The PDK used here is ASAP7 with modified .lib files: the timing, capacitance and power values were changed, while the .lef, .gds and wire RC files are unchanged. All results below are for the modified .lib, and differ from what the original PDK gives.

**src/rtl/i2c_pkg.sv**
```systemverilog
// Shared definitions for the i2c register-bank controller.
// Contents:
//   BYTE_W   - width of one register / one received byte
//   state_e  - controller states IDLE/PTR/WRITE/DISCARD (2-bit)
//   ptr_w()  - pointer width for a given register count (at least 1 bit)
// Optional feature macro used by the files importing this package:
//   I2C_REG_CTRL_SHADOW_EN
package i2c_pkg;

  localparam int BYTE_W = 8;

  typedef enum logic [1:0] {
    IDLE    = 2'd0,
    PTR     = 2'd1,
    WRITE   = 2'd2,
    DISCARD = 2'd3
  } state_e;

  // Smallest width able to index n registers; never below one bit.
  function automatic int ptr_w(input int n);
    int w;
    w = 32'sd1;
    while ((32'sd1 << w) < n) begin
      w = w + 32'sd1;
    end
    return w;
  endfunction

endpackage

```
**src/rtl/i2c_reg_bank.sv**
```systemverilog
// Register storage for the i2c register-bank controller.
// Ports:
//   clk, rst            - clock, asynchronous active-high reset
//   wr_en_i/addr/data   - single write port driven by the controller
//   regs_o              - flattened live bank, reg k at [8k+7:8k]
//   (I2C_REG_CTRL_SHADOW_EN only)
//   commit_i            - copy every dirty shadow register to live this cycle
//   commit_valid_o      - at least one shadow register is dirty
//   commit_idx_o/data_o - lowest dirty index and its shadow value
// Without I2C_REG_CTRL_SHADOW_EN writes land directly in the live bank.
module i2c_reg_bank
  import i2c_pkg::*;
#(
  parameter int                NUM_REGS  = 8,
  parameter logic [BYTE_W-1:0] RESET_VAL = 8'h00,
  parameter int                PTR_W     = ptr_w(NUM_REGS)
) (
  input  logic                         clk,
  input  logic                         rst,
  input  logic                         wr_en_i,
  input  logic [PTR_W-1:0]             wr_addr_i,
  input  logic [BYTE_W-1:0]            wr_data_i,
`ifdef I2C_REG_CTRL_SHADOW_EN
  input  logic                         commit_i,
  output logic                         commit_valid_o,
  output logic [PTR_W-1:0]             commit_idx_o,
  output logic [BYTE_W-1:0]            commit_data_o,
`endif
  output logic [NUM_REGS*BYTE_W-1:0]   regs_o
);

  logic [NUM_REGS-1:0][BYTE_W-1:0] live_q;
  logic [NUM_REGS-1:0][BYTE_W-1:0] live_d;

`ifdef I2C_REG_CTRL_SHADOW_EN
  logic [NUM_REGS-1:0][BYTE_W-1:0] shadow_q;
  logic [NUM_REGS-1:0][BYTE_W-1:0] shadow_d;
  logic [NUM_REGS-1:0]             dirty_q;
  logic [NUM_REGS-1:0]             dirty_d;

  // Lowest dirty index: scanning downward leaves the smallest match last.
  always_comb begin
    commit_idx_o = {PTR_W{1'b0}};
    for (int k = NUM_REGS - 1; k >= 0; k--) begin
      if (dirty_q[k]) begin
        commit_idx_o = k[PTR_W-1:0];
      end else begin
        commit_idx_o = commit_idx_o;
      end
    end
  end

  assign commit_valid_o = |dirty_q;
  assign commit_data_o  = shadow_q[commit_idx_o];

  // Shadow capture, dirty tracking and atomic shadow-to-live copy.
  always_comb begin
    live_d   = live_q;
    shadow_d = shadow_q;
    dirty_d  = dirty_q;
    if (commit_i) begin
      for (int k = 0; k < NUM_REGS; k++) begin
        if (dirty_q[k]) begin
          live_d[k] = shadow_q[k];
        end else begin
          live_d[k] = live_q[k];
        end
      end
      dirty_d = {NUM_REGS{1'b0}};
    end else begin
      dirty_d = dirty_q;
    end
    if (wr_en_i) begin
      shadow_d[wr_addr_i] = wr_data_i;
      dirty_d[wr_addr_i]  = 1'b1;
    end else begin
      shadow_d = shadow_q;
    end
  end

  // Shadow bank and dirty mask registers.
  always_ff @(posedge clk or posedge rst) begin
    if (rst) begin
      shadow_q <= {NUM_REGS{RESET_VAL}};
      dirty_q  <= {NUM_REGS{1'b0}};
    end else begin
      shadow_q <= shadow_d;
      dirty_q  <= dirty_d;
    end
  end
`else
  // Direct write into the live bank.
  always_comb begin
    live_d = live_q;
    if (wr_en_i) begin
      live_d[wr_addr_i] = wr_data_i;
    end else begin
      live_d = live_q;
    end
  end
`endif

  // Live bank register.
  always_ff @(posedge clk or posedge rst) begin
    if (rst) begin
      live_q <= {NUM_REGS{RESET_VAL}};
    end else begin
      live_q <= live_d;
    end
  end

  assign regs_o = live_q;

endmodule

```
**src/rtl/i2c_reg_ctrl.sv**
```systemverilog
// Register-bank controller behind the i2c write-only slave. The first byte
// after START selects the register pointer; each further byte writes the
// register at the pointer, which then auto-increments.
// Ports:
//   clk, reset          - clock, asynchronous active-high reset
//   start_i, stop_i     - 1-cycle START / STOP pulses from the slave
//   data_i/data_valid_i - received byte and its 1-cycle qualifier
//   regs_o              - flattened bank, reg k at [8k+7:8k]
//   wr_strobe_o/addr/data - commit report, valid one cycle after the byte
//   busy_o              - high from START until STOP
//   err_o               - sticky error flag, cleared only by reset
// Optional macro I2C_REG_CTRL_SHADOW_EN: writes collect in a shadow bank and
// reach regs_o atomically at STOP; the strobe then reports the lowest
// dirty register of that commit.
module i2c_reg_ctrl
  import i2c_pkg::*;
#(
  parameter int                NUM_REGS  = 8,
  parameter logic [BYTE_W-1:0] RESET_VAL = 8'h00,
  parameter bit                WRAP      = 1'b1
) (
  input  logic                       clk,
  input  logic                       reset,
  input  logic                       start_i,
  input  logic                       stop_i,
  input  logic [BYTE_W-1:0]          data_i,
  input  logic                       data_valid_i,
  output logic [NUM_REGS*BYTE_W-1:0] regs_o,
  output logic                       wr_strobe_o,
  output logic [BYTE_W-1:0]          wr_addr_o,
  output logic [BYTE_W-1:0]          wr_data_o,
  output logic                       busy_o,
  output logic                       err_o
);

  localparam int             PTR_W      = ptr_w(NUM_REGS);
  localparam logic [8:0]     NUM_REGS_9 = 9'(NUM_REGS);
  localparam logic [PTR_W-1:0] LAST_PTR = PTR_W'(NUM_REGS - 1);

  state_e             state_q, state_d;
  logic [PTR_W-1:0]   ptr_q, ptr_d;
  logic               ovr_q, ovr_d;    // DISCARD was entered by running off the end
  logic               busy_q, busy_d;
  logic               err_q, err_d;
  logic               wr_strobe_q, wr_strobe_d;
  logic [BYTE_W-1:0]  wr_addr_q, wr_addr_d;
  logic [BYTE_W-1:0]  wr_data_q, wr_data_d;
  logic               wr_en_s;

`ifdef I2C_REG_CTRL_SHADOW_EN
  logic               commit_valid_s;
  logic [PTR_W-1:0]   commit_idx_s;
  logic [BYTE_W-1:0]  commit_data_s;
`endif

  i2c_reg_bank #(
    .NUM_REGS  (NUM_REGS),
    .RESET_VAL (RESET_VAL),
    .PTR_W     (PTR_W)
  ) u_bank (
    .clk            (clk),
    .rst            (reset),
    .wr_en_i        (wr_en_s),
    .wr_addr_i      (ptr_q),
    .wr_data_i      (data_i),
`ifdef I2C_REG_CTRL_SHADOW_EN
    .commit_i       (stop_i),
    .commit_valid_o (commit_valid_s),
    .commit_idx_o   (commit_idx_s),
    .commit_data_o  (commit_data_s),
`endif
    .regs_o         (regs_o)
  );

  // Next state, pointer and flags; START/STOP pre-empt any same-cycle byte.
  always_comb begin
    state_d = state_q;
    ptr_d   = ptr_q;
    ovr_d   = ovr_q;
    busy_d  = busy_q;
    err_d   = err_q;
    wr_en_s = 1'b0;
    if (stop_i) begin
      state_d = IDLE;
      ptr_d   = {PTR_W{1'b0}};
      ovr_d   = 1'b0;
      busy_d  = 1'b0;
      if (data_valid_i) begin
        err_d = 1'b1;
      end else begin
        err_d = err_q;
      end
    end else if (start_i) begin
      state_d = PTR;
      ptr_d   = {PTR_W{1'b0}};
      ovr_d   = 1'b0;
      busy_d  = 1'b1;
      if (data_valid_i) begin
        err_d = 1'b1;
      end else begin
        err_d = err_q;
      end
    end else if (data_valid_i) begin
      case (state_q)
        IDLE: begin
          err_d = 1'b1;
        end
        PTR: begin
          if (9'(data_i) < NUM_REGS_9) begin
            ptr_d   = data_i[PTR_W-1:0];
            state_d = WRITE;
          end else begin
            err_d   = 1'b1;
            ovr_d   = 1'b0;
            state_d = DISCARD;
          end
        end
        WRITE: begin
          wr_en_s = 1'b1;
          if (ptr_q == LAST_PTR) begin
            if (WRAP) begin
              ptr_d = {PTR_W{1'b0}};
            end else begin
              ovr_d   = 1'b1;
              state_d = DISCARD;
            end
          end else begin
            ptr_d = ptr_q + 1'b1;
          end
        end
        DISCARD: begin
          // Only an overrun discard flags further bytes; a bad pointer
          // already flagged once on entry.
          if (ovr_q) begin
            err_d = 1'b1;
          end else begin
            err_d = err_q;
          end
        end
        default: begin
          state_d = IDLE;
        end
      endcase
    end else begin
      state_d = state_q;
    end
  end

  // Commit report; address and data hold between strobes.
  always_comb begin
    wr_strobe_d = 1'b0;
    wr_addr_d   = wr_addr_q;
    wr_data_d   = wr_data_q;
`ifdef I2C_REG_CTRL_SHADOW_EN
    if (stop_i && commit_valid_s) begin
      wr_strobe_d = 1'b1;
      wr_addr_d   = 8'(commit_idx_s);
      wr_data_d   = commit_data_s;
    end else begin
      wr_strobe_d = 1'b0;
    end
`else
    if (wr_en_s) begin
      wr_strobe_d = 1'b1;
      wr_addr_d   = 8'(ptr_q);
      wr_data_d   = data_i;
    end else begin
      wr_strobe_d = 1'b0;
    end
`endif
  end

  // Controller state and output registers.
  always_ff @(posedge clk or posedge reset) begin
    if (reset) begin
      state_q     <= IDLE;
      ptr_q       <= {PTR_W{1'b0}};
      ovr_q       <= 1'b0;
      busy_q      <= 1'b0;
      err_q       <= 1'b0;
      wr_strobe_q <= 1'b0;
      wr_addr_q   <= 8'h00;
      wr_data_q   <= 8'h00;
    end else begin
      state_q     <= state_d;
      ptr_q       <= ptr_d;
      ovr_q       <= ovr_d;
      busy_q      <= busy_d;
      err_q       <= err_d;
      wr_strobe_q <= wr_strobe_d;
      wr_addr_q   <= wr_addr_d;
      wr_data_q   <= wr_data_d;
    end
  end

  assign wr_strobe_o = wr_strobe_q;
  assign wr_addr_o   = wr_addr_q;
  assign wr_data_o   = wr_data_q;
  assign busy_o      = busy_q;
  assign err_o       = err_q;

endmodule
```
**config.mk**
```make
export PLATFORM = asap7
export DESIGN_NAME = i2c_reg_ctrl
export DESIGN_NICKNAME = d
export VERILOG_FILES = /design/src/rtl/i2c_pkg.sv /design/src/rtl/i2c_reg_bank.sv /design/src/rtl/i2c_reg_ctrl.sv
export SDC_FILE = /design/constraint.sdc
export NUM_CORES = 1
export LEC_CHECK = 0
export BUFFER_PORTS_ARGS = -buffer_cell BUFx2_ASAP7_75t_R
export CELL_PAD_IN_SITES_DETAIL_PLACEMENT = 0
export CELL_PAD_IN_SITES_GLOBAL_PLACEMENT = 1
export CORE_ASPECT_RATIO = 0.7
export CORE_MARGIN = 1.2
export CORE_UTILIZATION = 40
export CORNER = TC
export CTS_CLUSTER_DIAMETER = 40
export CTS_CLUSTER_SIZE = 30
export DETAILED_ROUTE_END_ITERATION = 10
export PLACE_DENSITY_LB_ADDON = 0.1
export SYNTH_ARGS = -nofsm -noshare
export SYNTH_HDL_FRONTEND = slang
export SYNTH_HIERARCHICAL = 1
export SYNTH_MINIMUM_KEEP_SIZE = 0
export SYNTH_SLANG_ARGS = --single-unit
export TC_NLDM_LIB_FILES = /design/modified/asap7sc7p5t_AO_RVT_TT_nldm_211120.lib /design/modified/asap7sc7p5t_INVBUF_RVT_TT_nldm_220122.lib /design/modified/asap7sc7p5t_OA_RVT_TT_nldm_211120.lib /design/modified/asap7sc7p5t_SIMPLE_RVT_TT_nldm_211120.lib /design/modified/asap7sc7p5t_SEQ_RVT_TT_nldm_220123.lib
```
**constraint.sdc**
```tcl
# times in ps, capacitances in fF
create_clock -name clk -period 252 [get_ports clk]
set_input_delay 50.4 -clock clk [delete_from_list [all_inputs] [get_ports clk]]
set_output_delay 50.4 -clock clk [all_outputs]
set_load 1 [all_outputs]
```
**asap7_excerpts/config.mk**
```make
# Some lines of asap7/config.mk
# A value set with ?= is a default, which the design's own settings replace.
export DONT_USE_CELLS          = *x1p*_ASAP7* *xp*_ASAP7*
export DONT_USE_CELLS          += SDF* ICG*
export IO_PLACER_H             ?= M4
export IO_PLACER_V             ?= M5
export PLACE_DENSITY ?= 0.60
export MIN_ROUTING_LAYER       ?= M2
export MIN_CLK_ROUTING_LAYER   ?= M4
export MAX_ROUTING_LAYER       ?= M7
```
**asap7_excerpts/tech.lef**
```lef
# Some lines of asap7/lef/asap7_tech_1x_201209.lef
LAYER M2
  TYPE ROUTING ;
  DIRECTION HORIZONTAL ;
  WIDTH 0.018 ;
  PITCH 0.045 0.036 ;
END M2
LAYER M3
  TYPE ROUTING ;
  DIRECTION VERTICAL ;
  PITCH 0.036 ;
  WIDTH 0.018 ;
END M3
LAYER M4
  TYPE ROUTING ;
  DIRECTION HORIZONTAL ;
  PITCH 0.048 ;
  WIDTH 0.024 ;
END M4
LAYER M5
  TYPE ROUTING ;
  DIRECTION VERTICAL ;
  PITCH 0.048 ;
  WIDTH 0.024 ;
END M5
LAYER M6
  TYPE ROUTING ;
  DIRECTION HORIZONTAL ;
  PITCH 0.064 ;
  WIDTH 0.032 ;
END M6
LAYER M7
  TYPE ROUTING ;
  DIRECTION VERTICAL ;
  PITCH 0.064 ;
  WIDTH 0.032 ;
  TYPE ROUTING ;
  DIRECTION VERTICAL ;
END M7
# Some lines of asap7/lef/asap7sc7p5t_28_R_1x_220121a.lef
SITE asap7sc7p5t
  CLASS CORE ;
  SIZE 0.054 BY 0.270 ;
END asap7sc7p5t
```
**asap7_excerpts/setRC.tcl**
```tcl
# Some lines of asap7/setRC.tcl
# kohm/um and fF/um, for estimates until the routed wires are extracted.
set_layer_rc -layer M2 -resistance 4.62311E-02 -capacitance 1.84542E-01
set_layer_rc -layer M3 -resistance 3.63251E-02 -capacitance 1.53955E-01
set_layer_rc -layer M4 -resistance 2.03083E-02 -capacitance 1.89434E-01
set_layer_rc -layer M5 -resistance 1.93005E-02 -capacitance 1.71593E-01
set_layer_rc -layer M6 -resistance 1.18619E-02 -capacitance 1.76146E-01
set_layer_rc -layer M7 -resistance 1.25311E-02 -capacitance 1.47030E-01
set_wire_rc -signal -resistance 3.23151E-02 -capacitance 1.73323E-01
set_wire_rc -clock -resistance 5.13971E-02 -capacitance 1.44549E-01
```
**asap7_excerpts/modified/cells.lib**
```liberty
/* modified .lib (not the original values) */
/* Excerpt of the modified library that the flow read. Cells: for some kinds of gate, the type with
   the most instances after synthesis of the first run. Some cells of the worst setup path after
   layout of the first run are included. Some of that path's arcs have their delay table, with only
   the index points near the path's slews and loads. Of an arc's conditions, only those that set its
   delay on the path are kept. The other tables are samples, cut to their first index points. Units
   and nominal conditions, the same in each file, are given once. Everything else is left out. */
/* /design/modified/asap7sc7p5t_AO_RVT_TT_nldm_211120.lib (modified) */
library (asap7sc7p5t_AO_RVT_TT_nldm_211120) {
  delay_model : table_lookup;
  capacitive_load_unit (1,ff);
  leakage_power_unit : "1pW";
  time_unit : "1ps";
  voltage_unit : "1V";
  input_threshold_pct_fall : 50;
  input_threshold_pct_rise : 50;
  nom_voltage : 0.7;
  output_threshold_pct_fall : 50;
  output_threshold_pct_rise : 50;
  slew_lower_threshold_pct_fall : 10;
  slew_lower_threshold_pct_rise : 10;
  slew_upper_threshold_pct_fall : 90;
  slew_upper_threshold_pct_rise : 90;
  lu_table_template (delay_template_7x7_x1) {
    variable_1 : input_net_transition;
    variable_2 : total_output_net_capacitance;
  }
  cell (AO21x1_ASAP7_75t_R) {
    area : 0.08748;
    leakage_power () {
      value : 87.3598;
    }
    pin (Y) {
      direction : output;
      function : "(A1 * A2) + (B)";
      max_capacitance : 46.08;
      timing () {
        related_pin : "A1";
        timing_sense : positive_unate;
        timing_type : combinational;
        cell_rise (delay_template_7x7_x1) {
          index_1 ("5, 10");
          index_2 ("0.72, 1.44, 2.88");
          values ( \
            "10.0971, 12.0789, 15.68", \
            "10.768, 12.7489, 16.3467" \
          );
        }
      }
    }
    pin (A1) {
      direction : input;
      capacitance : 0.600507;
    }
    pin (A2) {
      direction : input;
      capacitance : 0.615622;
    }
    pin (B) {
      direction : input;
      capacitance : 0.616396;
    }
  }
}
/* /design/modified/asap7sc7p5t_INVBUF_RVT_TT_nldm_220122.lib (modified) */
library (asap7sc7p5t_INVBUF_RVT_TT_nldm_211120) {
  lu_table_template (delay_template_7x7_x1) {
    variable_1 : input_net_transition;
    variable_2 : total_output_net_capacitance;
  }
  power_lut_template (power_template_7x7_x1) {
    variable_1 : input_transition_time;
    variable_2 : total_output_net_capacitance;
  }
  cell (BUFx2_ASAP7_75t_R) {
    area : 0.0729;
    leakage_power () {
      value : 150.069;
    }
    pin (Y) {
      direction : output;
      function : "A";
      max_capacitance : 92.16;
      timing () {
        related_pin : "A";
        timing_sense : positive_unate;
        timing_type : combinational;
        cell_rise (delay_template_7x7_x1) {
          index_1 ("5, 10");
          index_2 ("1.44, 2.88, 5.76");
          values ( \
            "13.5399, 16.1908, 20.9678", \
            "14.9612, 17.5564, 22.4209" \
          );
        }
      }
    }
    pin (A) {
      direction : input;
      capacitance : 0.528936;
    }
  }
  cell (INVx1_ASAP7_75t_R) {
    area : 0.04374;
    leakage_power () {
      value : 53.2052;
    }
    pin (Y) {
      direction : output;
      function : "!A";
      max_capacitance : 46.08;
      timing () {
        related_pin : "A";
        timing_sense : negative_unate;
        timing_type : combinational;
        cell_fall (delay_template_7x7_x1) {
          index_1 ("10, 20");
          index_2 ("1.44, 2.88, 5.76, 11.52");
          values ( \
            "7.41651, 10.8309, 17.6289, 31.2155", \
            "9.76324, 13.4332, 20.2188, 33.8713" \
          );
        }
      }
      internal_power () {
        related_pin : "A";
        rise_power (power_template_7x7_x1) {
          index_1 ("5, 10, 20");
          index_2 ("0.72, 1.44");
          values ( \
            "0.142244, 0.145966", \
            "0.135997, 0.139508", \
            "0.133807, 0.136027" \
          );
        }
      }
    }
    pin (A) {
      direction : input;
      capacitance : 0.762511;
    }
  }
  cell (INVx2_ASAP7_75t_R) {
    area : 0.05832;
    pin (Y) {
      direction : output;
      function : "!A";
      max_capacitance : 92.16;
      timing () {
        related_pin : "A";
        timing_sense : negative_unate;
        timing_type : combinational;
        cell_rise (delay_template_7x7_x1) {
          index_1 ("20, 40");
          index_2 ("5.76, 11.52");
          values ( \
            "15.1698, 23.4424", \
            "20.3022, 28.9081" \
          );
        }
      }
    }
    pin (A) {
      direction : input;
      capacitance : 1.46716;
    }
  }
  cell (INVx4_ASAP7_75t_R) {
    area : 0.08748;
    pin (Y) {
      direction : output;
      function : "!A";
      max_capacitance : 184.32;
      timing () {
        related_pin : "A";
        timing_sense : negative_unate;
        timing_type : combinational;
        cell_fall (delay_template_7x7_x1) {
          index_1 ("40, 80");
          index_2 ("5.76, 11.52, 23.04, 46.08");
          values ( \
            "12.7057, 17.8056, 25.5428, 39.1028", \
            "16.8237, 23.9035, 34.2376, 49.7074" \
          );
        }
      }
    }
    pin (A) {
      direction : input;
      capacitance : 2.87383;
    }
  }
}
/* /design/modified/asap7sc7p5t_OA_RVT_TT_nldm_211120.lib (modified) */
library (asap7sc7p5t_OA_RVT_TT_nldm_211120) {
  lu_table_template (delay_template_7x7_x1) {
    variable_1 : input_net_transition;
    variable_2 : total_output_net_capacitance;
  }
  power_lut_template (power_template_7x7_x1) {
    variable_1 : input_transition_time;
    variable_2 : total_output_net_capacitance;
  }
  cell (OA21x2_ASAP7_75t_R) {
    area : 0.10206;
    leakage_power () {
      value : 224.056;
    }
    pin (Y) {
      direction : output;
      function : "(A1 * B) + (A2 * B)";
      max_capacitance : 92.16;
      timing () {
        related_pin : "B";
        timing_sense : positive_unate;
        timing_type : combinational;
        when : "(A1 * !A2)";
        cell_fall (delay_template_7x7_x1) {
          index_1 ("10, 20");
          index_2 ("1.44, 2.88");
          values ( \
            "15.9036, 18.4408", \
            "18.9614, 21.4985" \
          );
        }
      }
      internal_power () {
        related_pin : "B";
        when : "(!A1 * A2)";
        rise_power (power_template_7x7_x1) {
          index_1 ("5, 10");
          index_2 ("1.44, 2.88, 5.76");
          values ( \
            "0.102979, 0.107956, 0.113005", \
            "0.100784, 0.10561, 0.110788" \
          );
        }
      }
    }
    pin (A1) {
      direction : input;
      capacitance : 0.637887;
    }
    pin (A2) {
      direction : input;
      capacitance : 0.672625;
    }
    pin (B) {
      direction : input;
      capacitance : 0.658552;
    }
  }
}
/* /design/modified/asap7sc7p5t_SIMPLE_RVT_TT_nldm_211120.lib (modified) */
library (asap7sc7p5t_SIMPLE_RVT_TT_nldm_211120) {
  lu_table_template (delay_template_7x7_x1) {
    variable_1 : input_net_transition;
    variable_2 : total_output_net_capacitance;
  }
  cell (AND4x1_ASAP7_75t_R) {
    area : 0.10206;
    leakage_power () {
      value : 131.743;
    }
    pin (Y) {
      direction : output;
      function : "(A * B * C * D)";
      max_capacitance : 46.08;
      timing () {
        related_pin : "A";
        timing_sense : positive_unate;
        timing_type : combinational;
        cell_rise (delay_template_7x7_x1) {
          index_1 ("5, 10, 20");
          index_2 ("0.72, 1.44, 2.88");
          values ( \
            "16.6422, 19.2489, 23.66", \
            "17.3555, 19.9845, 24.363", \
            "19.0068, 21.6107, 26.0068" \
          );
        }
      }
    }
    pin (A) {
      direction : input;
      capacitance : 0.731383;
    }
    pin (B) {
      direction : input;
      capacitance : 0.679601;
    }
    pin (C) {
      direction : input;
      capacitance : 0.675644;
    }
    pin (D) {
      direction : input;
      capacitance : 0.698368;
    }
  }
  cell (NAND2x1_ASAP7_75t_R) {
    area : 0.08748;
    leakage_power () {
      value : 133.204;
    }
    pin (Y) {
      direction : output;
      function : "(!A) + (!B)";
      max_capacitance : 46.08;
      timing () {
        related_pin : "A";
        timing_sense : negative_unate;
        timing_type : combinational;
        cell_rise (delay_template_7x7_x1) {
          index_1 ("5, 10, 20");
          index_2 ("0.72, 1.44");
          values ( \
            "7.26397, 9.33891", \
            "8.46475, 10.6078", \
            "11.0255, 13.1281" \
          );
        }
      }
    }
    pin (A) {
      direction : input;
      capacitance : 1.17832;
    }
    pin (B) {
      direction : input;
      capacitance : 1.17849;
    }
  }
  cell (NOR2x1_ASAP7_75t_R) {
    area : 0.08748;
    leakage_power () {
      value : 68.1121;
    }
    pin (Y) {
      direction : output;
      function : "(!A * !B)";
      max_capacitance : 46.08;
      timing () {
        related_pin : "A";
        timing_sense : negative_unate;
        timing_type : combinational;
        cell_rise (delay_template_7x7_x1) {
          index_1 ("5, 10, 20");
          index_2 ("0.72, 1.44");
          values ( \
            "5.50771, 7.17269", \
            "6.40001, 8.07812", \
            "7.81672, 9.68403" \
          );
        }
      }
    }
    pin (A) {
      direction : input;
      capacitance : 1.15156;
    }
    pin (B) {
      direction : input;
      capacitance : 1.16976;
    }
  }
  cell (OR4x1_ASAP7_75t_R) {
    area : 0.10206;
    leakage_power () {
      value : 127.911;
    }
    pin (Y) {
      direction : output;
      function : "(A) + (B) + (C) + (D)";
      max_capacitance : 46.08;
      timing () {
        related_pin : "D";
        timing_sense : positive_unate;
        timing_type : combinational;
        cell_fall (delay_template_7x7_x1) {
          index_1 ("20, 40");
          index_2 ("0.72, 1.44, 2.88");
          values ( \
            "37.1761, 41.0104, 47.2118", \
            "40.3835, 44.2067, 50.3767" \
          );
        }
      }
    }
    pin (A) {
      direction : input;
      capacitance : 0.566366;
    }
    pin (B) {
      direction : input;
      capacitance : 0.524262;
    }
    pin (C) {
      direction : input;
      capacitance : 0.520388;
    }
    pin (D) {
      direction : input;
      capacitance : 0.53887;
    }
  }
  cell (TIEHIx1_ASAP7_75t_R) {
    area : 0.04374;
    leakage_power () {
      value : 0.797918;
    }
    pin (H) {
      direction : output;
      function : "1";
    }
  }
}
/* /design/modified/asap7sc7p5t_SEQ_RVT_TT_nldm_220123.lib (modified) */
library (asap7sc7p5t_SEQ_RVT_TT_nldm_220123) {
  lu_table_template (delay_template_7x7) {
    variable_1 : input_net_transition;
    variable_2 : total_output_net_capacitance;
  }
  power_lut_template (passive_power_template_7x1) {
    variable_1 : input_transition_time;
  }
  cell (DFFASRHQNx1_ASAP7_75t_R) {
    area : 0.37908;
    leakage_power () {
      value : 346.266;
    }
    pin (QN) {
      direction : output;
      function : "IQN";
      max_capacitance : 46.08;
      timing () {
        related_pin : "CLK";
        timing_sense : non_unate;
        timing_type : rising_edge;
        cell_rise (delay_template_7x7) {
          index_1 ("20, 40");
          index_2 ("1.44, 2.88");
          values ( \
            "35.0939, 39.9535", \
            "38.265, 43.1308" \
          );
        }
      }
    }
    pin (CLK) {
      direction : input;
      capacitance : 0.615656;
      internal_power () {
        when : "(!D * !RESETN * !SETN * !QN)";
        rise_power (passive_power_template_7x1) {
          index_1 ("5, 10, 20");
          values ( \
            "0.218951, 0.216569, 0.212567" \
          );
        }
      }
    }
    pin (D) {
      direction : input;
      capacitance : 0.747033;
    }
    pin (RESETN) {
      direction : input;
      capacitance : 0.983921;
    }
    pin (SETN) {
      direction : input;
      capacitance : 1.43567;
    }
    ff (IQN,IQNN) {
      clear : "!SETN";
      clocked_on : "CLK";
      next_state : "!D";
      preset : "!RESETN";
    }
  }
}
```
# results with the modified .lib
# ---- Word-level counts from Yosys, hierarchy flattened
# Cells that the tools add are included.
dict set report word_totals {
  regBits 84
  input_bits 13
  out_inout_bits 83
  word_cells 72
}
dict set report classes {
  addsub 1
  magnitude_cmp 3
  n_eq_ne 8
  muxes 33
  reduce_logical 11
}
# op n
set ops {}
lappend ops {{bitwise mux 64 bit} 1}
lappend ops {{demux 8 bit (select 3 bit)} 1}
lappend ops {{2-to-1 mux 1 bit} 19}
lappend ops {{2-to-1 mux 3 bit} 5}
lappend ops {{inequality test 4 bit, second input constant} 3}
lappend ops {{< comparator 8 x 4 -> 1 bit, second input constant} 1}
lappend ops {{2-to-1 mux 2 bit} 4}
lappend ops {{2-to-1 mux 8 bit} 1}
lappend ops {{one-hot mux 3 bit (2 select lines)} 1}
lappend ops {{AND reduction 3 bit} 2}
lappend ops {{nonzero test 3 bit} 2}
lappend ops {{nonzero test 5 bit} 1}
lappend ops {{equality test 2 bit, second input constant} 2}
lappend ops {{< comparator 3 x 4 -> 1 bit, second input constant} 1}
lappend ops {{AND reduction 4 bit} 1}
lappend ops {{nonzero test 4 bit} 1}
lappend ops {{adder 3 x 1 -> 3 bit, second input constant} 1}
lappend ops {{equality test 3 bit, second input constant} 1}
lappend ops {{>= comparator 3 x 1 -> 1 bit, second input constant} 1}
lappend ops {{inequality test 3 bit, second input constant} 1}
lappend ops {{one-hot mux 1 bit (3 select lines)} 1}
lappend ops {{equality test 2 x 1 -> 1 bit, second input constant} 1}
lappend ops {{zero test 2 bit} 1}
lappend ops {{AND reduction 2 bit} 1}
lappend ops {{other kinds (2)} 2}

# ---- Depth between registers and ports, before layout
# Gate-level depths: netlist of the first run.
dict set report depth {
  ltp_word 6
  ltp_mapped 11
  depth_no_buf 6
}

# ---- Hierarchy
# The synthesis of the first run kept the hierarchy.
# mod instances cells_each area_per_inst_um2 seq_area_each_um2
set modules_own_cells {}
lappend modules_own_cells {i2c_reg_bank 1 293 43.434 24.261}
lappend modules_own_cells {i2c_reg_ctrl 1 112 14.988 7.203}

# ---- Worst setup path before layout of the first run
# Ideal clock, no wire load.
dict set report synth_path {
  kind {input port to flip-flop}
  startpoint {input port stop_i}
  endpoint {register u_bank.live_q (netlist bit u_bank/regs_o[23])}
  setup_time_ps 4.7
  arrival_ps 266.0
  required_ps 247.3
  setup_slack_ps -18.6
  path_stages 10
  path_buffers 4
  cell_sequence {OR2x2 > OR4x1 > BUFx2 > BUFx3 > INVx1 > BUFx6f > INVx2 > BUFx3 > OR5x1 > OA21x2}
}
dict set report synth_between {
  elab_chain_len 1
}
# item line
set synth_lines {}
lappend synth_lines {{start: declaration} i2c_reg_ctrl.sv:25} ;# input logic stop_i,
lappend synth_lines {{2-to-1 mux 1 bit} i2c_reg_ctrl.sv:83} ;# if (stop_i) begin
lappend synth_lines {{via wr_en_s} i2c_reg_ctrl.sv:48} ;# logic wr_en_s;
lappend synth_lines {{end signal: assignment} i2c_reg_bank.sv:106} ;# live_q <= {NUM_REGS{RESET_VAL}};
lappend synth_lines {{end signal: assignment} i2c_reg_bank.sv:108} ;# live_q <= live_d;
lappend synth_lines {{end: declaration} i2c_reg_bank.sv:32} ;# logic [NUM_REGS-1:0][BYTE_W-1:0] live_q;
# The timed path passes the listed nets, and every way through them passes these cells.
# A chain may end at the register's enable or synchronous reset.

# ---- Worst setup path in the final report of the first run
dict set report layout_path {
  startpoint {register state_q[0]}
  endpoint {register u_bank.live_q (netlist bit u_bank/regs_o[35])}
}
dict set report layout_between {
  elab_chain_len 5
}
# item line
set layout_lines {}
lappend layout_lines {{start: declaration} i2c_reg_ctrl.sv:40} ;# state_e state_q, state_d;
lappend layout_lines {{start signal: assignment} i2c_reg_ctrl.sv:185} ;# state_q <= state_d;
lappend layout_lines {{equality test 2 bit} i2c_reg_ctrl.sv:104} ;# case (state_q)
lappend layout_lines {{2-to-1 mux 1 bit} i2c_reg_ctrl.sv:104}
lappend layout_lines {{2-to-1 mux 1 bit} i2c_reg_ctrl.sv:103} ;# end else if (data_valid_i) begin
lappend layout_lines {{2-to-1 mux 1 bit} i2c_reg_ctrl.sv:93} ;# end else if (start_i) begin
lappend layout_lines {{2-to-1 mux 1 bit} i2c_reg_ctrl.sv:83}
lappend layout_lines {{via wr_en_s} i2c_reg_ctrl.sv:48}
# The timed path passes the listed nets, and every way through them passes these cells.

# ---- Use of the excerpt's cells after synthesis of the first run
# cell n area_um2
set synth_cells_by_type {}
lappend synth_cells_by_type {INVx1 92 4.024}
lappend synth_cells_by_type {DFFASRHQNx1 83 31.464}
lappend synth_cells_by_type {OA21x2 77 7.859}
lappend synth_cells_by_type {OR4x1 39 3.980}
lappend synth_cells_by_type {BUFx2 16 1.166}
lappend synth_cells_by_type {NAND2x1 14 1.225}
lappend synth_cells_by_type {AND4x1 6 0.612}
lappend synth_cells_by_type {AO21x1 4 0.350}
lappend synth_cells_by_type {NOR2x1 3 0.262}
lappend synth_cells_by_type {TIEHIx1 2 0.087}
lappend synth_cells_by_type {INVx2 1 0.058}
lappend synth_cells_by_type {{types not in the excerpt (15)} 68 7.334}
lappend synth_cells_by_type {{all cells} 405 58.422}

# ---- Cell delays on the worst setup path of the routed design of the first run
# With extracted wires. A load is pins plus wire; the timer also models wire resistance, so a delay can differ from the table's value at that load.
dict set report layout_path_start {
  kind {flip-flop to flip-flop}
  launch_clock_arrival_ps 52.2
}
# cell arc edges wire_delay_in_ps in_slew_ps fanout load_cap_fF arc_delay_ps
set layout_path_arcs {}
lappend layout_path_arcs {DFFASRHQNx1 {CLK -> QN} {rise -> rise} 0.0 25.7 2 1.46 36.0}
lappend layout_path_arcs {INVx1 {A -> Y} {rise -> fall} 0.1 15.0 6 5.30 17.4}
lappend layout_path_arcs {OR4x1 {D -> Y} {fall -> fall} 0.7 29.8 2 2.69 47.7}
lappend layout_path_arcs {INVx2 {A -> Y} {fall -> rise} 0.5 26.8 9 11.09 23.8}
lappend layout_path_arcs {INVx4 {A -> Y} {rise -> fall} 0.6 40.5 32 21.12 22.5}
lappend layout_path_arcs {OR5x1 {D -> Y} {fall -> fall} 3.8 37.1 1 0.81 48.3}
lappend layout_path_arcs {OA21x2 {B -> Y} {fall -> fall} 0.1 16.3 1 0.86 16.8}
dict set report layout_path_end {
  arrival_ps 270.8
  required_ps 300.5
  setup_slack_ps 29.7
}

# results with the modified .lib
==> results of run 1 <==
[layout make-up]
class                      count  area (um^2)
clock inverter                 4        0.554
timing repair buffer         106         8.14
multi-input combinational    197         20.1
tie                           88         3.85
tap                           72         2.10
inverter                      93         4.14
sequential                    83         31.5
clock buffer                  12         2.00
fill                         779         67.3
[through the flow]
step,power (uW),instance area [um^2]
after floorplan,296,62.4
after global placement,333,69.8
after detailed placement,333,69.8
after CTS,700,72.3
after global routing,720,72.3
final,696,72.3
[how the worst max path moves through the flow]
stage | startpoint | end | slack (ps)
final | state_q[0] | u_bank/regs_o[35] | 30
after global routing | state_q[0] | u_bank/regs_o[33] | 22
after CTS | state_q[0] | u_bank/regs_o[33] | 34
after detailed placement | stop_i | u_bank/regs_o[35] | 5
after global placement | stop_i | u_bank/regs_o[38] | 8
after floorplan | stop_i | u_bank/regs_o[10] | 2
[critical path, delay by kind of cell, from the launching register on]
family,cells,cell delay [ps]
AND/OR/NAND/NOR,2,96
buffers and inverters,3,64
flip-flops,1,36
AO/OA/AOI/OAI,1,17
[sequential cells by signal (all words and copies together) (netlist names)]
name / count
wr_addr_o: 3
ptr_q: 3
state_q: 2
u_bank/regs_o: 64
err_o: 1
wr_data_o: 8
wr_strobe_o: 1
busy_o: 1
[Yosys cell counts (all sizes together), types with 3 or more instances]
library cell | number | share of area
AND3 | 3 | 0.0045
AND4 | 8 | 0.014
OA21 | 77 | 0.13
AOI211 | 3 | 0.0090
NOR2 | 3 | 0.0045
OR3 | 18 | 0.027
INV | 93 | 0.070
OR5 | 17 | 0.034
OR2 | 4 | 0.0060
OR4 | 39 | 0.068
DFFASRHQN | 83 | 0.54
BUF | 29 | 0.045
AO21 | 4 | 0.0060
NAND2 | 15 | 0.023
[report_power, final]
part | internal, uW | total, uW | leakage (uW) | switching, uW
logic | 37.5 | 102 | 0.0503 | 64.2
clock network | 196 | 370 | 0.00351 | 174
registers | 214 | 224 | 0.0151 | 10.2
[per-layer routing]
metal	track usage	up-vias	share of wire
M7	0	-	0
M6	0	0	0
M5	0.0192	0	0.038
M4	0.0373	56	0.10
M3	0.142	281	0.42
M2	0.205	2467	0.44
M1	-	1612	-
[cells by family after synthesis]
| group | after synthesis | share of synthesized area |
|---|---|---|
| flip-flops | 83 | 0.539 |
| other | 3 | 0.00225 |
| AO/OA/AOI/OAI | 88 | 0.159 |
| AND/OR/NAND/NOR | 109 | 0.185 |
| buffers and inverters | 122 | 0.115 |
==> impl_metrics.json, run 1 <==
{
  "port_buffers": 90,
  "dpl.cell_count": 639,
  "ys_types": 26,
  "final_core_utilization": 0.518,
  "fin_crit_sh": 0.882,
  "gr-usage-all-layers": 0.0818,
  "max_freq_ghz": 4.50,
  "criticalPathCategory": "reg2reg",
  "insertion_delay_ps": 52,
  "drive_gt1_frac": 0.365,
  "die_h_um": 12.5,
  "hold_depth": 2,
  "ys.flop_type": "DFFASRHQNx1",
  "cts_resized": 0,
  "htree_levels": 3,
  "r2r_slack_ps": 30,
  "first_pass_iters": 4,
  "die_w_um": 16.8,
  "drc": 0,
  "io_pins": 96,
  "layout_common_cells": "90 x INVx1, 90 x BUFx2, 83 x DFFASRHQNx1, 83 x TIEHIx1, 77 x OA21x2",
  "wl_per_cell_um": 2.14,
  "ys_warn_count": 33,
  "critical-path-slowest-cell": "OR5x1",
  "synthesis.area_um2": 58.4,
  "dr_wl_m3_um": 591,
  "hold-path-endpoint": "err_o",
  "tightest_slew_ps": 156,
  "clkTransAtPathRegs_ps": 26,
  "drtIter0Drc": 141,
  "rows": 36,
  "syn_avg_cell_area_um2": 0.144,
  "crit_arrival_ps": 271,
  "ys_ff_latch": 83,
  "clockBufferDepth": 2,
  "postCtsSetupBuffers": 0,
  "dp_slack_ps": 5.00,
  "grt_max_degree": 65,
  "core_um2": 140,
  "fp.dieArea_um2": 211,
  "grt_pass1_wl_mm": 2.15,
  "r2r-start": "state_q[0]",
  "hold_path_startpoint": "data_valid_i",
  "hpwl_um": 996,
  "vias_per_cell": 6.74,
  "r2r_end": "u_bank/regs_o[35]",
  "vias": 4416,
  "clockRootBuffer": "BUFx4",
  "final_nets": 591,
  "start_util": 0.418,
  "maxCapViolCount": 0,
  "power.leakage_uw": 0.0689,
  "grt_overflow": 0,
  "cts_tree": "done",
  "fin_worst_skew_ps": 4.54,
  "period_minus_slack_ps": 222,
  "routed-wl-m4_um": 147,
  "ys_seq_area_frac": 0.539,
  "synthToLayoutAreaGrowth_pct": 23.8,
  "routed_wl_mm": 1.40,
  "crit_required_ps": 301,
  "setup_ws_ps": 29.7,
  "timing.slew.headroom": 0.514,
  "drtAntennaViolNets": 0,
  "irDropWorstVdd_uv": 3900,
  "min_path_type": "in2reg",
  "cts.sinks": 83,
  "drv_slew": 0,
  "grt_pass1_vias": 3995,
  "async_flop_share": 1.00,
  "power_density_nw_per_um2": 9620,
  "cpPeakStageDelay_ps": 48,
  "netlist_instances": 405,
  "critical_path.max_fanout": 32,
  "layout.cells.non_filler": 655,
  "diodes": 0,
  "hold_viol_final": 0,
  "reg2reg_depth": 6,
  "wl_m2_um": 611,
  "setup_viol": 0,
  "cts_buffers": 9,
  "fin_hold_ws_ps": 16.9,
  "tns_ps": 0,
  "status": "finished, final reports clean",
  "gp_congestion": 0.535,
  "cp-start-kind": "flop",
  "path_cells": "INVx1, OR4x1, INVx2, INVx4, OR5x1, OA21x2",
  "rsz0062_at_grt": "no",
  "ctsHoldBuffers": 0,
  "end_kind": "flop"
}
Note: power is estimated with default switching activity, not from simulation.
==> inputs of run 2 (changes only) <==
BUFFER_PORTS_ARGS = -buffer_cell BUFx4_ASAP7_75t_R   (was -buffer_cell BUFx2_ASAP7_75t_R)
SYNTH_HIERARCHICAL = not set   (was 1)
SYNTH_MINIMUM_KEEP_SIZE = not set   (was 0)
# results with the modified .lib
==> run 2 against run 1 <==
Clock skew is 0.60 ps lower. Sequential power is 16% higher. Combinational power is 5% higher. Worst hold slack better by 3.6 ps. Power is 1.2% lower. Area after synthesis is 0.85% lower. Utilization is 0.41 points higher. Maximum frequency is 9.3% higher. Sequential cell count stayed put. Sequential share of layout area is 0.17 points lower. Register-to-register slack better by 19 ps. Clock power is 13% lower. Largest cell class unchanged. Highest routed layer unchanged.
==> impl_metrics.json, run 2 <==
{
  "ys_seq_area_frac": 0.543,
  "grt_pass1_vias": 3689,
  "rows": 36,
  "place_area_um2": 70.7,
  "largest_reg_flops": 64,
  "start_util": 0.416,
  "tightest_slew_ps": 111,
  "power_density_nw_per_um2": 9460,
  "netlist_top_cells_count": "87 x INVx1, 83 x DFFASRHQNx1, 81 x OA21x2",
  "period_minus_slack_ps": 203,
  "grt_overflow": 0,
  "clkTransAtPathRegs_ps": 24,
  "status": "finished, final reports clean",
  "tns_ps": 0,
  "synth_top_area_frac": 0.543,
  "design_area_um2": 72.6,
  "crit_family": "simple AND/OR/NAND/NOR gates",
  "io_pins": 96,
  "timing.slew.headroom": 0.652,
  "fin_worst_skew_ps": 3.94,
  "final_nets": 578,
  "vias_per_cell": 6.13,
  "ctsHoldBuffers": 0,
  "crit_arrival_ps": 245,
  "setup_viol": 0,
  "fin_crit_sh": 0.807,
  "die_w_um": 16.8,
  "die_h_um": 12.5,
  "layout_commonest_cell": "BUFx4",
  "fp.dieArea_um2": 209,
  "cts_buffers": 9,
  "routed_wl_mm": 1.27,
  "grt_pass1_wl_mm": 1.98,
  "setup_ws_ps": 48.6,
  "cts_resized": 0,
  "drtAntennaViolNets": 0,
  "netlist_instances": 400,
  "drtIter0Drc": 100,
  "criticalPathCategory": "reg2reg",
  "syn_avg_cell_area_um2": 0.145,
  "synthToLayoutAreaGrowth_pct": 25.4,
  "diodes": 0,
  "synth.area.top_cells": "DFFASRHQNx1 54%, OA21x2 14%, NAND2x1 6.9%, INVx1 6.6%, OR3x1 5.4%",
  "dp_slack_ps": 29.3,
  "postCtsSetupBuffers": 0,
  "path_cells": "OR2x2, OR5x1, BUFx3, NAND2x1, OA21x2",
  "critical-path-slowest-cell": "DFFASRHQNx1",
  "ys_ff_latch": 83,
  "synth.largest_area_cell": "DFFASRHQNx1",
  "irDropWorstVdd_uv": 3120,
  "yosysMostFrequentCell": "INVx1",
  "clockBufferDepth": 2,
  "wl_per_cell_um": 1.97,
  "critical_path.max_fanout": 16,
  "cp-start-kind": "flop",
  "end_kind": "flop",
  "path_buf_inv": 1,
  "maxCapViolCount": 0,
  "hpwl_um": 884,
  "synthesis.area_um2": 57.9,
  "max_freq_ghz": 4.92,
  "fill_cells": 743,
  "async_flop_share": 1.00,
  "first_pass_iters": 4,
  "cpPeakStageDelay_ps": 52,
  "min_path_type": "in2async",
  "drc": 0,
  "drv_slew": 0,
  "htree_levels": 3,
  "vias": 3938,
  "insertion_delay_ps": 52,
  "drive_gt1_frac": 0.372,
  "rsz0062_at_grt": "no",
  "ys_types": 27,
  "gp_congestion": 0.541,
  "layout_common_cells": "99 x BUFx4, 86 x INVx1, 83 x DFFASRHQNx1, 83 x TIEHIx1, 81 x OA21x2",
  "cts_tree": "done",
  "clockRootBuffer": "BUFx4",
  "gr-usage-all-layers": 0.0761,
  "hold_viol_final": 0,
  "cts.sinks": 83,
  "port_buffers": 90,
  "core_um2": 139,
  "grt_max_degree": 41,
  "ys_warn_count": 1,
  "ys.flop_type": "DFFASRHQNx1",
  "power.leakage_uw": 0.0799,
  "crit_required_ps": 293
}
## run 2: cell types whose count changed after synthesis, moves of 3 or more
| cell | delta |
|---|---|
| AND4x1 | -6 |
| AOI211x1 | -3 |
| BUFx3 | -4 |
| INVx1 | -5 |
| NAND2x1 | +32 |
| NOR2x2 | +3 |
| OA21x2 | +4 |
| OR3x1 | +18 |
| OR4x1 | -36 |
| OR5x1 | -13 |
## run 2: final timing paths
kind | end | start | slack, ps | depth (start not counted)
setup / recovery | u_bank.regs_o[24] | ptr_q[0] | 49 | 5
hold / removal | u_bank.regs_o[29] | reset | 21 | 2
setup reg to reg | u_bank.regs_o[24] | ptr_q[0] | 49 | 5
hold reg to reg | err_o | err_o | 40 | 2
max in group asynchronous | u_bank.regs_o[44] | reset | 156 | 3
min in group clk | err_o | data_valid_i | 22 | 2
## run 2: worst register-to-register path: stages (launching register included)
cell	delay [ps]
DFFASRHQNx1	52
OR2x2	32
OR5x1	45
BUFx3	29
NAND2x1	18
OA21x2	19
## run 2: final cells by class
| cell class | instances | area (um^2) | area share |
|---|---|---|---|
| Tie cell | 88 | 3.85 | 0.0530 |
| Timing Repair Buffer | 100 | 10.3 | 0.142 |
| Clock inverter | 4 | 0.306 | 0.00422 |
| Sequential cell | 83 | 31.5 | 0.433 |
| Inverter | 87 | 3.82 | 0.0526 |
| Tap cell | 72 | 2.10 | 0.0289 |
| Clock buffer | 12 | 1.65 | 0.0227 |
| Multi-Input combinational cell | 196 | 19.1 | 0.264 |
## run 2: kinds of logic after synthesis
kind of cell    count (synthesis)  share of synthesized area
buf+inv                       119                      0.125
simple gates                  104                      0.164
compound gates                 90                      0.161
flops                          83                      0.543
xor+xnor                        2                    0.00554
other cells                     2                    0.00151
## run 2: through the flow
stage	power (uW)	std cells	util	hold WS, ps
2_1_floorplan	334	486	-	40.4
3_3_place_gp	374	626	0.508	39.5
3_5_place_dp	374	626	0.508	40.0
4_1_cts	691	642	0.522	20.8
5_1_grt	712	642	0.522	18.0
6_report	687	642	0.522	20.5
## run 2: report_power, final
group	switching, uW	total [uW]	internal [uW]
sequential	12.1	259	247
clock	166	321	155
combinational	60.8	107	46.5
total	239	687	448
## run 2: metal layers
| layer | track usage | wire, um | vias to the layer above |
|---|---|---|---|
| M7 | 0 | 0 | - |
| M6 | 0 | 0 | 0 |
| M5 | 0.0213 | 47 | 0 |
| M4 | 0.0319 | 130 | 53 |
| M3 | 0.137 | 549 | 221 |
| M2 | 0.186 | 538 | 2188 |
| M1 | - | - | 1476 |
